==> src/rtl/reg_bank_pkg.sv <==
// reg_bank_pkg: shared constants and types for the register bank slice.
//   DEF_WIDTH / DEF_ADDR_WIDTH / DEF_SP_INIT : default bank geometry
//   ZERO_REG : hard-wired zero register index
//   SP_IDX   : index of the stack-pointer register for the default depth
//   reg_addr_t : register address type for the default geometry
package reg_bank_pkg;

  localparam int DEF_WIDTH      = 32;
  localparam int DEF_ADDR_WIDTH = 5;
  localparam logic [DEF_WIDTH-1:0] DEF_SP_INIT = 32'h0000_03FF;
  localparam int ZERO_REG       = 0;
  localparam int SP_IDX         = (2 ** DEF_ADDR_WIDTH) - 1;

  typedef logic [DEF_ADDR_WIDTH-1:0] reg_addr_t;

endpackage

==> src/rtl/reg_bank_scoreboard.sv <==
// reg_bank_scoreboard: per-register pending-write tracker.
// Ports:
//   clk, rst_n        : clock, asynchronous active-low reset
//   wr_en, wr_addr    : write-back event, clears the target's busy bit
//   rsv_en, rsv_addr  : reservation request, sets the target's busy bit
//   busy              : current busy vector (bit 0 is never set)
//   rsv_ack           : registered, reservation accepted last cycle
//   busy_cnt          : number of registers currently pending
module reg_bank_scoreboard
  import reg_bank_pkg::*;
#(
  parameter int ADDR_WIDTH = DEF_ADDR_WIDTH
) (
  input  logic                          clk,
  input  logic                          rst_n,
  input  logic                          wr_en,
  input  logic [ADDR_WIDTH-1:0]         wr_addr,
  input  logic                          rsv_en,
  input  logic [ADDR_WIDTH-1:0]         rsv_addr,
  output logic [(2**ADDR_WIDTH)-1:0]    busy,
  output logic                          rsv_ack,
  output logic [ADDR_WIDTH:0]           busy_cnt
);

  localparam int DEPTH = 2 ** ADDR_WIDTH;

  logic [DEPTH-1:0]    busy_reg, busy_next;
  logic                rsv_ack_reg;
  logic [ADDR_WIDTH:0] busy_cnt_reg, busy_cnt_next;
  logic                wr_nz, rsv_nz;
  logic                wr_clr, rsv_ok, rsv_set;

  assign wr_nz  = (wr_addr  != ADDR_WIDTH'(ZERO_REG));
  assign rsv_nz = (rsv_addr != ADDR_WIDTH'(ZERO_REG));

  always_comb begin
    // A clear only counts if the bit was actually set.
    wr_clr  = wr_en && wr_nz && busy_reg[wr_addr];
    // A same-cycle write to the reserved register frees it first, so the
    // reservation sees it idle. Reservations of register 0 are acked but inert.
    rsv_ok  = rsv_en && (!rsv_nz || !busy_reg[rsv_addr] ||
                         (wr_en && (wr_addr == rsv_addr)));
    rsv_set = rsv_ok && rsv_nz;

    busy_next = busy_reg;
    if (wr_en && wr_nz) busy_next[wr_addr] = 1'b0;
    if (rsv_set)        busy_next[rsv_addr] = 1'b1;

    // Set and clear in one cycle cancel; bit 0 is excluded so the count
    // tops out at DEPTH-1 and cannot wrap.
    busy_cnt_next = busy_cnt_reg + (ADDR_WIDTH+1)'(rsv_set)
                                 - (ADDR_WIDTH+1)'(wr_clr);
  end

  always_ff @(posedge clk or negedge rst_n) begin
    if (!rst_n) begin
      busy_reg     <= '0;
      rsv_ack_reg  <= 1'b0;
      busy_cnt_reg <= '0;
    end else begin
      busy_reg     <= busy_next;
      rsv_ack_reg  <= rsv_ok;
      busy_cnt_reg <= busy_cnt_next;
    end
  end

  assign busy     = busy_reg;
  assign rsv_ack  = rsv_ack_reg;
  assign busy_cnt = busy_cnt_reg;

endmodule

==> src/rtl/reg_bank_sb.sv <==
// reg_bank_sb: parametrised multi-read / single-write register bank with
// registered reads, optional write-to-read bypass and a pending-write
// scoreboard for load-use stalls.
// Optional feature macro: REG_BANK_SB_BYPASS_EN (read of a register being
// written in the same cycle returns wr_data and reports not-busy).
// Ports:
//   clk, rst_n          : clock, asynchronous active-low reset
//   rd_en[NUM_RD]       : per-port read enable
//   rd_addr, rd_data    : packed per-port address / registered data
//   rd_busy[NUM_RD]     : registered, register was pending at read time
//   wr_en/wr_addr/wr_data : write-back port
//   rsv_en/rsv_addr     : reservation request
//   rsv_ack             : registered reservation accept
//   busy_cnt            : number of pending registers
module reg_bank_sb
  import reg_bank_pkg::*;
#(
  parameter int WIDTH      = DEF_WIDTH,
  parameter int ADDR_WIDTH = DEF_ADDR_WIDTH,
  parameter int NUM_RD     = 2,
  parameter logic [WIDTH-1:0] SP_INIT = DEF_SP_INIT
) (
  input  logic                         clk,
  input  logic                         rst_n,
  input  logic [NUM_RD-1:0]            rd_en,
  input  logic [NUM_RD*ADDR_WIDTH-1:0] rd_addr,
  output logic [NUM_RD*WIDTH-1:0]      rd_data,
  output logic [NUM_RD-1:0]            rd_busy,
  input  logic                         wr_en,
  input  logic [ADDR_WIDTH-1:0]        wr_addr,
  input  logic [WIDTH-1:0]             wr_data,
  input  logic                         rsv_en,
  input  logic [ADDR_WIDTH-1:0]        rsv_addr,
  output logic                         rsv_ack,
  output logic [ADDR_WIDTH:0]          busy_cnt
);

  localparam int DEPTH   = 2 ** ADDR_WIDTH;
  localparam int TOP_IDX = DEPTH - 1;

  logic [WIDTH-1:0] mem_reg [DEPTH];
  logic [DEPTH-1:0] sb_busy;
  logic             wr_nz;

  assign wr_nz = (wr_addr != ADDR_WIDTH'(ZERO_REG));

  // Storage: reset value needed for the stack pointer rules out a plain RAM.
  always_ff @(posedge clk or negedge rst_n) begin
    if (!rst_n) begin
      for (int i = 0; i < DEPTH; i++) begin
        mem_reg[i] <= (i == TOP_IDX) ? SP_INIT : '0;
      end
    end else if (wr_en && wr_nz) begin
      mem_reg[wr_addr] <= wr_data;
    end
  end

  reg_bank_scoreboard #(
    .ADDR_WIDTH (ADDR_WIDTH)
  ) u_sb (
    .clk      (clk),
    .rst_n    (rst_n),
    .wr_en    (wr_en),
    .wr_addr  (wr_addr),
    .rsv_en   (rsv_en),
    .rsv_addr (rsv_addr),
    .busy     (sb_busy),
    .rsv_ack  (rsv_ack),
    .busy_cnt (busy_cnt)
  );

  genvar gi;
  generate
    for (gi = 0; gi < NUM_RD; gi++) begin : g_rd
      logic [ADDR_WIDTH-1:0] addr;
      logic                  addr_nz;
      logic                  hit;
      logic [WIDTH-1:0]      data_reg, data_next;
      logic                  busy_reg, busy_next;

      assign addr    = rd_addr[gi*ADDR_WIDTH +: ADDR_WIDTH];
      assign addr_nz = (addr != ADDR_WIDTH'(ZERO_REG));

`ifdef REG_BANK_SB_BYPASS_EN
      assign hit = wr_en && wr_nz && (wr_addr == addr);
`else
      // Without bypass the port sees the pre-edge value and busy bit.
      assign hit = 1'b0;
`endif

      always_comb begin
        data_next = '0;
        busy_next = 1'b0;
        if (rd_en[gi] && addr_nz) begin
          if (hit) begin
            data_next = wr_data;
          end else begin
            data_next = mem_reg[addr];
            busy_next = sb_busy[addr];
          end
        end
      end

      always_ff @(posedge clk or negedge rst_n) begin
        if (!rst_n) begin
          data_reg <= '0;
          busy_reg <= 1'b0;
        end else begin
          data_reg <= data_next;
          busy_reg <= busy_next;
        end
      end

      assign rd_data[gi*WIDTH +: WIDTH] = data_reg;
      assign rd_busy[gi]                = busy_reg;
    end
  endgenerate

endmodule

==> config.mk <==
export PLATFORM = asap7
export DESIGN_NAME = reg_bank_sb
export DESIGN_NICKNAME = d
export VERILOG_FILES = /design/src/rtl/reg_bank_pkg.sv /design/src/rtl/reg_bank_scoreboard.sv /design/src/rtl/reg_bank_sb.sv
export SDC_FILE = /design/constraint.sdc
export NUM_CORES = 2
export LEC_CHECK = 0
export ABC_AREA = 1
export BUFFER_PORTS_ARGS = -buffer_cell BUFx2_ASAP7_75t_R
export CORE_MARGIN = 3
export CORE_UTILIZATION = 45
export CORNER = TC
export DETAILED_ROUTE_END_ITERATION = 16
export PLACE_DENSITY = 0.74
export SETUP_SLACK_MARGIN = 20.0
export SLEW_MARGIN = 10
export SYNTH_ARGS = -nofsm -noshare
export SYNTH_HDL_FRONTEND = slang
export SYNTH_HIERARCHICAL = 1
export SYNTH_MINIMUM_KEEP_SIZE = 0
export SYNTH_SLANG_ARGS = --single-unit
==> constraint.sdc <==
# times in ps, capacitances in fF
create_clock -name clk -period 610 [get_ports clk]
set_clock_uncertainty 5 [all_clocks]
set_input_delay 61 -clock clk [delete_from_list [all_inputs] [get_ports clk]]
set_output_delay 61 -clock clk [all_outputs]
set_load 5 [all_outputs]
==> asap7_excerpts/config.mk <==
# From asap7/config.mk (excerpt)
# The design's config.mk overrides what is set with ?=.
export DONT_USE_CELLS          = *x1p*_ASAP7* *xp*_ASAP7*
export DONT_USE_CELLS          += SDF* ICG*
export IO_PLACER_H             ?= M4
export IO_PLACER_V             ?= M5
export PLACE_DENSITY ?= 0.60
export MIN_ROUTING_LAYER       ?= M2
export MIN_CLK_ROUTING_LAYER   ?= M4
export MAX_ROUTING_LAYER       ?= M7
==> asap7_excerpts/tech.lef <==
# From asap7/lef/asap7_tech_1x_201209.lef (excerpt)
LAYER M1
  TYPE ROUTING ;
  DIRECTION VERTICAL ;
  PITCH 0.036 ;
  WIDTH 0.018 ;
END M1
LAYER M2
  TYPE ROUTING ;
  DIRECTION HORIZONTAL ;
  WIDTH 0.018 ;
  PITCH 0.045 0.036 ;
END M2
LAYER M3
  TYPE ROUTING ;
  DIRECTION VERTICAL ;
  PITCH 0.036 ;
  WIDTH 0.018 ;
END M3
LAYER M4
  TYPE ROUTING ;
  DIRECTION HORIZONTAL ;
  PITCH 0.048 ;
  WIDTH 0.024 ;
END M4
LAYER M5
  TYPE ROUTING ;
  DIRECTION VERTICAL ;
  PITCH 0.048 ;
  WIDTH 0.024 ;
END M5
LAYER M6
  TYPE ROUTING ;
  DIRECTION HORIZONTAL ;
  PITCH 0.064 ;
  WIDTH 0.032 ;
END M6
LAYER M7
  TYPE ROUTING ;
  DIRECTION VERTICAL ;
  PITCH 0.064 ;
  WIDTH 0.032 ;
  TYPE ROUTING ;
  DIRECTION VERTICAL ;
END M7
# From asap7/lef/asap7sc7p5t_28_R_1x_220121a.lef (excerpt)
SITE asap7sc7p5t
  CLASS CORE ;
  SIZE 0.054 BY 0.270 ;
END asap7sc7p5t
==> asap7_excerpts/setRC.tcl <==
# From asap7/setRC.tcl (excerpt)
# kohm/um and fF/um, for estimates until the routed wires are extracted.
set_layer_rc -layer M2 -resistance 4.62311E-02 -capacitance 1.84542E-01
set_layer_rc -layer M3 -resistance 3.63251E-02 -capacitance 1.53955E-01
set_layer_rc -layer M4 -resistance 2.03083E-02 -capacitance 1.89434E-01
set_layer_rc -layer M5 -resistance 1.93005E-02 -capacitance 1.71593E-01
set_layer_rc -layer M6 -resistance 1.18619E-02 -capacitance 1.76146E-01
set_layer_rc -layer M7 -resistance 1.25311E-02 -capacitance 1.47030E-01
set_wire_rc -signal -resistance 3.23151E-02 -capacitance 1.73323E-01
set_wire_rc -clock -resistance 5.13971E-02 -capacitance 1.44549E-01
==> asap7_excerpts/cells.lib <==
/* An excerpt, not the whole library; the values are those that the flow read. Cells: for some kinds
   of gate, the type with the most instances after synthesis. It also covers part of the worst setup
   path after synthesis. Some of that path's arcs have their delay table, in full. Of an arc's
   conditions, only those that set its delay on the path are kept. Units and nominal conditions, the
   same in each file, are given once. Other cells, attributes and tables are omitted. */
/* asap7/lib/NLDM/asap7sc7p5t_AO_RVT_TT_nldm_211120.lib.gz */
library (asap7sc7p5t_AO_RVT_TT_nldm_211120) {
  delay_model : table_lookup;
  capacitive_load_unit (1,ff);
  leakage_power_unit : "1pW";
  time_unit : "1ps";
  voltage_unit : "1V";
  nom_temperature : 25;
  nom_voltage : 0.7;
  operating_conditions (PVT_0P7V_25C) {
    process : 1;
    temperature : 25;
    voltage : 0.7;
  }
  cell (AO21x1_ASAP7_75t_R) {
    area : 0.08748;
    leakage_power () {
      value : 121.333;
    }
    pin (Y) {
      direction : output;
      function : "(A1 * A2) + (B)";
    }
    pin (A1) {
      direction : input;
      capacitance : 0.556025;
    }
    pin (A2) {
      direction : input;
      capacitance : 0.57002;
    }
    pin (B) {
      direction : input;
      capacitance : 0.570737;
    }
  }
}
/* asap7/lib/NLDM/asap7sc7p5t_SEQ_RVT_TT_nldm_220123.lib */
library (asap7sc7p5t_SEQ_RVT_TT_nldm_220123) {
  cell (DFFASRHQNx1_ASAP7_75t_R) {
    area : 0.37908;
    leakage_power () {
      value : 288.555;
    }
    pin (QN) {
      direction : output;
      function : "IQN";
    }
    pin (CLK) {
      direction : input;
      capacitance : 0.462899;
    }
    pin (D) {
      direction : input;
      capacitance : 0.561679;
    }
    pin (RESETN) {
      direction : input;
      capacitance : 0.73979;
    }
    pin (SETN) {
      direction : input;
      capacitance : 1.07945;
    }
    ff (IQN,IQNN) {
      clear : "!SETN";
      clocked_on : "CLK";
      next_state : "!D";
      preset : "!RESETN";
    }
  }
}
/* asap7/lib/NLDM/asap7sc7p5t_SIMPLE_RVT_TT_nldm_211120.lib.gz */
library (asap7sc7p5t_SIMPLE_RVT_TT_nldm_211120) {
  lu_table_template (delay_template_7x7_x1) {
    variable_1 : input_net_transition;
    variable_2 : total_output_net_capacitance;
  }
  cell (FAx1_ASAP7_75t_R) {
    area : 0.20412;
    pin (CON) {
      direction : output;
      function : "(!A * !B) + (!A * !CI) + (!B * !CI)";
      timing () {
        related_pin : "B";
        timing_sense : negative_unate;
        timing_type : combinational;
        when : "(!A * CI)";
        cell_rise (delay_template_7x7_x1) {
          index_1 ("5, 10, 20, 40, 80, 160, 320");
          index_2 ("0.72, 1.44, 2.88, 5.76, 11.52, 23.04, 46.08");
          values ( \
            "20.7294, 26.5292, 37.8687, 60.2859, 104.902, 193.974, 371.953", \
            "22.0323, 27.8644, 39.2851, 61.7625, 106.419, 195.523, 373.518", \
            "25.1712, 31.0582, 42.4856, 65.0766, 109.92, 198.8, 376.758", \
            "31.3969, 37.3889, 48.8179, 71.462, 115.987, 204.983, 383.017", \
            "40.8673, 48.7859, 62.1696, 84.9943, 129.449, 218.753, 396.811", \
            "53.9354, 64.2032, 82.0379, 110.416, 156.685, 245.6, 424.186", \
            "71.8345, 85.1595, 108.977, 146.849, 206.758, 299.772, 477.498" \
          );
        }
      }
    }
    pin (SN) {
      direction : output;
      function : "(A * B * !CI) + (A * !B * CI) + (!A * B * CI) + (!A * !B * !CI)";
    }
    pin (A) {
      direction : input;
      capacitance : 1.82696;
    }
    pin (B) {
      direction : input;
      capacitance : 1.99671;
    }
    pin (CI) {
      direction : input;
      capacitance : 1.49446;
    }
  }
  cell (NAND2x1_ASAP7_75t_R) {
    area : 0.08748;
    pin (Y) {
      direction : output;
      function : "(!A) + (!B)";
      timing () {
        related_pin : "A";
        timing_sense : negative_unate;
        timing_type : combinational;
        cell_rise (delay_template_7x7_x1) {
          index_1 ("5, 10, 20, 40, 80, 160, 320");
          index_2 ("0.72, 1.44, 2.88, 5.76, 11.52, 23.04, 46.08");
          values ( \
            "10.3771, 13.3413, 19.1228, 30.5845, 53.379, 98.8811, 189.833", \
            "12.0925, 15.154, 20.9162, 32.3863, 55.2153, 100.62, 191.583", \
            "15.7507, 18.7545, 24.5881, 36.0576, 58.8838, 104.254, 195.214", \
            "21.3315, 25.3203, 32.1452, 43.7216, 66.2966, 111.945, 202.613", \
            "29.1912, 34.8475, 43.9521, 58.3469, 81.6269, 126.7, 217.199", \
            "40.4332, 48.1528, 60.5689, 80.4883, 110.823, 157.212, 247.532", \
            "57.4361, 67.6185, 84.5849, 111.54, 153.242, 214.379, 309.309" \
          );
        }
      }
    }
    pin (A) {
      direction : input;
      capacitance : 0.990183;
    }
    pin (B) {
      direction : input;
      capacitance : 0.990331;
    }
  }
  cell (NOR2x1_ASAP7_75t_R) {
    area : 0.08748;
    leakage_power () {
      value : 82.0628;
    }
    pin (Y) {
      direction : output;
      function : "(!A * !B)";
    }
    pin (A) {
      direction : input;
      capacitance : 1.00136;
    }
    pin (B) {
      direction : input;
      capacitance : 1.01718;
    }
  }
}
## Word-level counts from Yosys, hierarchy flattened

Index checks and enable logic that the tools add are counted.

- Register bits after elaboration: 1129
- Bits of input ports: 58
- Output and inout port bits: 73

- Add/subtract/negate cells: 2
- Magnitude comparators: 10
- Equal/unequal tests: 1
- Mux-type cells: 27
- Bitwise gates (word level): 6
- Reduce and logical (&&, ||, !) cells: 18

Operators with widths:

| kind | count |
|---|---|
| bitwise mux 1024 bit | 1 |
| binary-select mux 32 bit (select 5 bit) | 2 |
| two-way mux 32 bit | 9 |
| demux 32 bit (select 5 bit) | 1 |
| bitwise AND 32 bit | 1 |
| inverter 32 bit | 1 |
| OR 32 bit | 1 |
| < comparator 5 x 6 -> 1 bit (second input constant) | 4 |
| binary-select mux 1 bit (select 5 bit) | 4 |
| nonzero test 5 bit | 4 |
| >= comparator 6 bit (second input constant) | 3 |
| inverter 5 -> 6 bit | 3 |
| demux 1 bit (select 5 bit) | 2 |
| >= comparator 5 x 1 -> 1 bit (second input constant) | 2 |
| logical AND 1 bit | 10 |
| two-way mux 1 bit | 8 |
| adder 6 x 1 -> 6 bit | 1 |
| < comparator 6 x 1 -> 1 bit (second input constant) | 1 |
| subtractor 6 x 1 -> 6 bit | 1 |
| equality test 5 bit | 1 |
| zero test 1 bit | 2 |
| logical OR 1 bit | 2 |

## Logic depth before layout (Yosys ltp)

- Word-level depth: 9
- Gate-level depth with buffers: 16
- Depth with buffers taken out: 15

## Cells and area by module

The synthesis kept the hierarchy.

By module, submodules not included:

| module | times used | cells each | area an instance (µm²) | seq. area each (µm²) |
|---|---|---|---|---|
| reg_bank_sb | 1 | 7719 | 1022.525 | 401.067 |
| reg_bank_scoreboard | 1 | 417 | 50.855 | 14.405 |

## Worst setup path before layout

Ideal clock, no wire load.

- Path kind: in2reg
- From: input wr_addr[1]
- To: register u_sb.busy_cnt_reg[4], in the netlist u_sb/busy_cnt[4]
- Library setup time: 18.9 ps
- Arrival time: 384.3 ps
- Data required time: 586.1 ps
- Path slack: 201.8 ps
- Stages: 16
- Buffers on the path: 2
- Cells stage by stage: BUFx6f INVx5 NOR2x2 BUFx6f AOI22x1 AO21x1 NAND2x1 NOR2x1 AOI21x1 INVx1 XOR2x2 AND2x2 FAx1 INVx1 AO22x1 XOR2x2

- Word-level cells in the longest chain between the ends: 7

RTL lines:

| item | RTL line | RTL |
|---|---|---|
| start, declared | reg_bank_sb.sv:30 | `input logic [ADDR_WIDTH-1:0] wr_addr,` |
| equality test 5 bit | reg_bank_scoreboard.sv:42 | `(wr_en && (wr_addr == rsv_addr)));` |
| logical AND 1 bit | reg_bank_scoreboard.sv:42 |  |
| logical OR 1 bit | reg_bank_scoreboard.sv:41 | `rsv_ok = rsv_en && (!rsv_nz \|\| !busy_reg[rsv_addr] \|\|` |
| logical AND 1 bit | reg_bank_scoreboard.sv:41 |  |
| logical AND 1 bit | reg_bank_scoreboard.sv:43 | `rsv_set = rsv_ok && rsv_nz;` |
| adder 6 x 1 -> 6 bit | reg_bank_scoreboard.sv:51 | `busy_cnt_next = busy_cnt_reg + (ADDR_WIDTH+1)'(rsv_set)` |
| subtractor 6 x 1 -> 6 bit * | reg_bank_scoreboard.sv:52 | `- (ADDR_WIDTH+1)'(wr_clr);` |
| named net u_sb.busy_cnt_next[4] | reg_bank_scoreboard.sv:29 | `logic [ADDR_WIDTH:0] busy_cnt_reg, busy_cnt_next;` |
| end signal, assigned | reg_bank_scoreboard.sv:63 | `busy_cnt_reg <= busy_cnt_next;` |
| end, declared | reg_bank_scoreboard.sv:29 |  |

The timed path passes the listed nets; every way through them passes the cells marked *. The select of a mux whose other input is x is not followed.
A chain may end at the register's enable or synchronous reset.

## Final worst setup path

- From: register u_sb.busy_reg[5], in the netlist u_sb/busy[5]
- To: register u_sb.busy_cnt_reg[4], in the netlist u_sb/busy_cnt[4]

- Word-level cells in the longest chain between the ends: 9

RTL lines:

| item | RTL line | RTL |
|---|---|---|
| start, declared | reg_bank_scoreboard.sv:27 | `logic [DEPTH-1:0] busy_reg, busy_next;` |
| start signal, assigned | reg_bank_scoreboard.sv:61 | `busy_reg <= busy_next;` |
| binary-select mux 1 bit (select 5 bit) | reg_bank_scoreboard.sv:41 |  |
| two-way mux 1 bit (not written as such) | reg_bank_scoreboard.sv:41 |  |
| zero test 1 bit | reg_bank_scoreboard.sv:41 |  |
| logical OR 1 bit (2 in series) | reg_bank_scoreboard.sv:41 |  |
| logical AND 1 bit | reg_bank_scoreboard.sv:41 |  |
| logical AND 1 bit | reg_bank_scoreboard.sv:43 |  |
| adder 6 x 1 -> 6 bit | reg_bank_scoreboard.sv:51 |  |
| subtractor 6 x 1 -> 6 bit * | reg_bank_scoreboard.sv:52 |  |
| named net u_sb.busy_cnt_next[4] | reg_bank_scoreboard.sv:29 |  |

Marked as above.

## The excerpt's cells in the synthesized netlist

Instances and area:

| cell | count | area (µm²) |
|---|---|---|
| NOR2x1 | 1105 | 96.665 |
| DFFASRHQNx1 | 1096 | 415.472 |
| AO21x1 | 972 | 85.031 |
| NAND2x1 | 756 | 66.135 |
| FAx1 | 1 | 0.204 |
| types not in the excerpt (38) | 4206 | 409.873 |
| all cells | 8136 | 1073.380 |

## Slew, load and delay along the worst setup path after synthesis

Ideal clock, no wire load.

- Path kind: in2reg
- Input arrival: 61.0 ps

Arc by arc:

| cell | timing arc | transitions | input transition (ps) | fanout | load capacitance (fF) | arc delay (ps) |
|---|---|---|---|---|---|---|
| BUFx6f | A to Y | rise to rise | 0.0 | 8 | 10.57 | 18.9 |
| INVx5 | A to Y | rise to fall | 19.7 | 6 | 4.85 | 10.9 |
| NOR2x2 | B to Y | fall to rise | 11.6 | 2 | 1.82 | 11.1 |
| BUFx6f | A to Y | rise to rise | 13.6 | 10 | 10.31 | 23.4 |
| AOI22x1 | A1 to Y | rise to fall | 19.4 | 1 | 0.57 | 10.3 |
| AO21x1 | A2 to Y | fall to fall | 17.6 | 1 | 0.95 | 23.6 |
| NAND2x1 | A to Y | fall to rise | 11.5 | 1 | 0.96 | 13.7 |
| NOR2x1 | A to Y | rise to fall | 15.9 | 1 | 0.96 | 13.2 |
| AOI21x1 | A2 to Y | fall to rise | 13.6 | 3 | 3.08 | 21.8 |
| INVx1 | A to Y | rise to fall | 37.2 | 2 | 2.11 | 20.3 |
| XOR2x2 | B to Y | fall to fall | 22.7 | 2 | 1.45 | 31.0 |
| AND2x2 | B to Y | fall to fall | 12.0 | 1 | 2.00 | 22.6 |
| FAx1 | B to CON | fall to rise | 12.9 | 2 | 1.59 | 30.0 |
| INVx1 | A to Y | rise to fall | 53.5 | 1 | 0.42 | 12.5 |
| AO22x1 | B2 to Y | fall to fall | 14.2 | 1 | 0.92 | 27.6 |
| XOR2x2 | A to Y | fall to rise | 13.0 | 1 | 0.56 | 32.5 |

- Arrival time: 384.3 ps
- Data required time: 586.1 ps
- Path slack: 201.8 ps

==> results.ini <==
[final_layout]
area_delta_synth_final_pct=7.01
largest_register_ffs=992
nFillCells=11441
drive_above_1_share=0.146
nets=9007
post-route-util=0.487
antennaDiodeCount=0
finalNonFillerCells=9446

[timing]
hold_violations=0
fmax_mhz=2370
post-route-period-util=0.691
slew_violations=48
worstMarginPinSlew_ps=360
rsz0062_at_grt=no
slew_headroom=-0.123
fin_tns_setup_ps=0
fin_crit_ps=421
setup_viol=0
fin_ws_ps=189

[logic_synthesis]
netlist_area_mm2=0.00107
postSynth.asyncResetShare=1.00
synthTopCellsByArea=DFFASRHQNx1 (39%), OAI21x1 (9.3%), NOR2x1 (9.0%), AO21x1 (7.9%), AOI21x1 (6.9%)
syn_inst=8136
synth-main-ff-cell=DFFASRHQNx1
ys_ff_latch=1096
synth.avg_cell_area_um2=0.132
yosysSeqAreaShare=0.387
synth_warnings=33
synth_top_area_cell=DFFASRHQNx1
synth_top_area_frac=0.387
synth_cell_types=43

[cts]
cts_tree=built
clockBufferDepth=3
htree_levels=2
cts_resized=0
cts_setup_buffers=0
clkTransAtPathRegs_ps=18
cts_buffers=61
cts-root-buf=BUFx16f
clk_latency_ps=105
clock_sinks=1096

[run_status]
violations=slew limit
outcome=complete, but fails checks

[global_routing]
grt_max_degree=126
grt_use_total=0.124
grt_pass1_vias=70606
grt_overflow=0
grt_first_pass_wirelength_um=46100

[routing]
drtIter0Drc=1957
ant_nets=0
avgViaCountPerCell=8.68
wl_m3_um=15900
drc_errors=0
firstDrtPassIters=4
wl_per_cell_um=3.41
dr_wl_m4_um=5940
vias=81999
wl_m2_um=9460
routed_wirelength_um=32300

[setup_path]
crit_path_start=u_sb/busy[5]
critPathArrivalTime_ps=500
worstPathRequired_ps=688
reg2reg_from=u_sb/busy[5]
r2r_cells=13
critPathMaxFanout=5
cp-end-kind=flop
startpoint_type=flop
crit_type=flop to flop

[worst_hold_path]
min-delay-path-class=input port to asynchronous set/reset pin

[placed_design]
dpl.hpwl_um=19100
place_ws_ps=116
numPlacedInstances=9281
io_buffers=130
gp_congestion=0.619

[flow_run]
cap_violations=0

[floorplan]
pin_count=131
num_rows=179
die_area_mm2=0.00301
start_util=0.455
coreArea_mm2=0.00236
die_h_um=54.8
die_x_um=54.8

[pwr]
leakagePower_nw=757
irDropWorstVdd_mv=3.89
power_density_mw_per_mm2=5730

==> stage by stage <==
step                      hold WS, ps  total power (W)  cell area (µm²)
after global routing             2.37          0.00673             1150
final                            7.47          0.00658             1150
after detailed placement         67.0          0.00461             1110
after floorplan                  29.3          0.00431             1120
after CTS                       0.155          0.00654             1150
after global placement           66.5          0.00458             1110
==> layout make-up <==
| cell class | count | area [µm²] | area share |
|---|---|---|---|
| tap | 448 | 13.1 | 0.0114 |
| inverter | 780 | 35.1 | 0.0306 |
| timing repair buffer | 350 | 37.3 | 0.0325 |
| tie | 1097 | 48.0 | 0.0418 |
| clock buffer | 93 | 31.3 | 0.0272 |
| sequential | 1096 | 415 | 0.362 |
| multi-input combinational | 5562 | 566 | 0.493 |
| clock inverter | 20 | 2.58 | 0.00225 |
==> logic make-up (layout without fill, tap and decap cells) <==
family                     after synthesis  in the layout  synth area share
xor gates and xnor gates                15             15           0.00227
and+or+nand+nor                       2372           2372             0.203
buffers and inverters                 1475           1243            0.0857
DFF                                   1096           1096             0.387
adders and majority gates                1              1          0.000190
other                                    3           1097          0.000122
AOI/OAI and AO/OA                     3174           3174             0.322
==> cells in the final DEF (no fill, tap or decap), drive strengths merged, types with 101 or more instances in the layout <==
cell type / netlist / layout
NOR2: 1113 / 1113
DFFASRHQN: 1096 / 1096
TIEHI: 2 / 1096
AO21: 972 / 972
OAI21: 860 / 860
INV: 780 / 797
NAND2: 789 / 789
AOI21: 636 / 636
OA21: 475 / 475
BUF: 695 / 443
AND2: 298 / 298
AOI211: 152 / 152
NOR3: 101 / 101
==> layer usage <==
| layer | GRT usage | up-vias | part of all wire |
|---|---|---|---|
| M7 | 0.000328 | - | 0.00053 |
| M6 | 0.0000201 | 8 | 0.0016 |
| M5 | 0.0230 | 34 | 0.028 |
| M4 | 0.0407 | 670 | 0.18 |
| M3 | 0.258 | 8380 | 0.49 |
| M2 | 0.282 | 45793 | 0.29 |
| M1 | - | 27114 | - |
==> final timing paths <==
kind,to,slack (ps)
min reg2reg,mem_reg[973],67
max,u_sb/busy_cnt[4],189
min in group clk,mem_reg[606],16
min,mem_reg[67],7
max reg2reg,u_sb/busy_cnt[4],189
max in group asynchronous,mem_reg[477],333
==> power breakdown <==
group	switching (W)	total, W	internal, W	leakage (nW)
Clock	0.000812	0.00196	0.00115	52.3
Combinational	0.00116	0.00197	0.000804	513
Sequential	0.000337	0.00265	0.00231	192
==> synthesized netlist by cell type (all sizes together) (2+ instances only) <==
cell and count:
NOR2 1113, DFFASRHQN 1096, AO21 972, OAI21 860, NAND2 789, INV 780
BUF 695, AOI21 636, OA21 475, AND2 298, AOI211 152, NOR3 101
OAI22 37, AND3 35, AO32 31, OR3 24, XOR2 13, AOI22 10
NAND3 8, OR4 2, TIEHI 2, XNOR2 2
==> worst max-delay path: stages, from the launching register on <==
cell and delay (ps):
DFFASRHQNx1 66, INVx1 42, AOI22x1 18, AO21x1 27, NAND2x1 14, NOR2x1 15
AOI21x1 26, INVx1 23, XOR2x2 33, AND2x2 23, FAx1 31, INVx1 13
AO22x1 28, XOR2x2 34
==> repair_timing <==
item	CTS	global route
endpoints found under the hold margin	637	0
setup endpoints to repair	0	0
hold buffers	46	0
(Power assumes the default switching activity.)
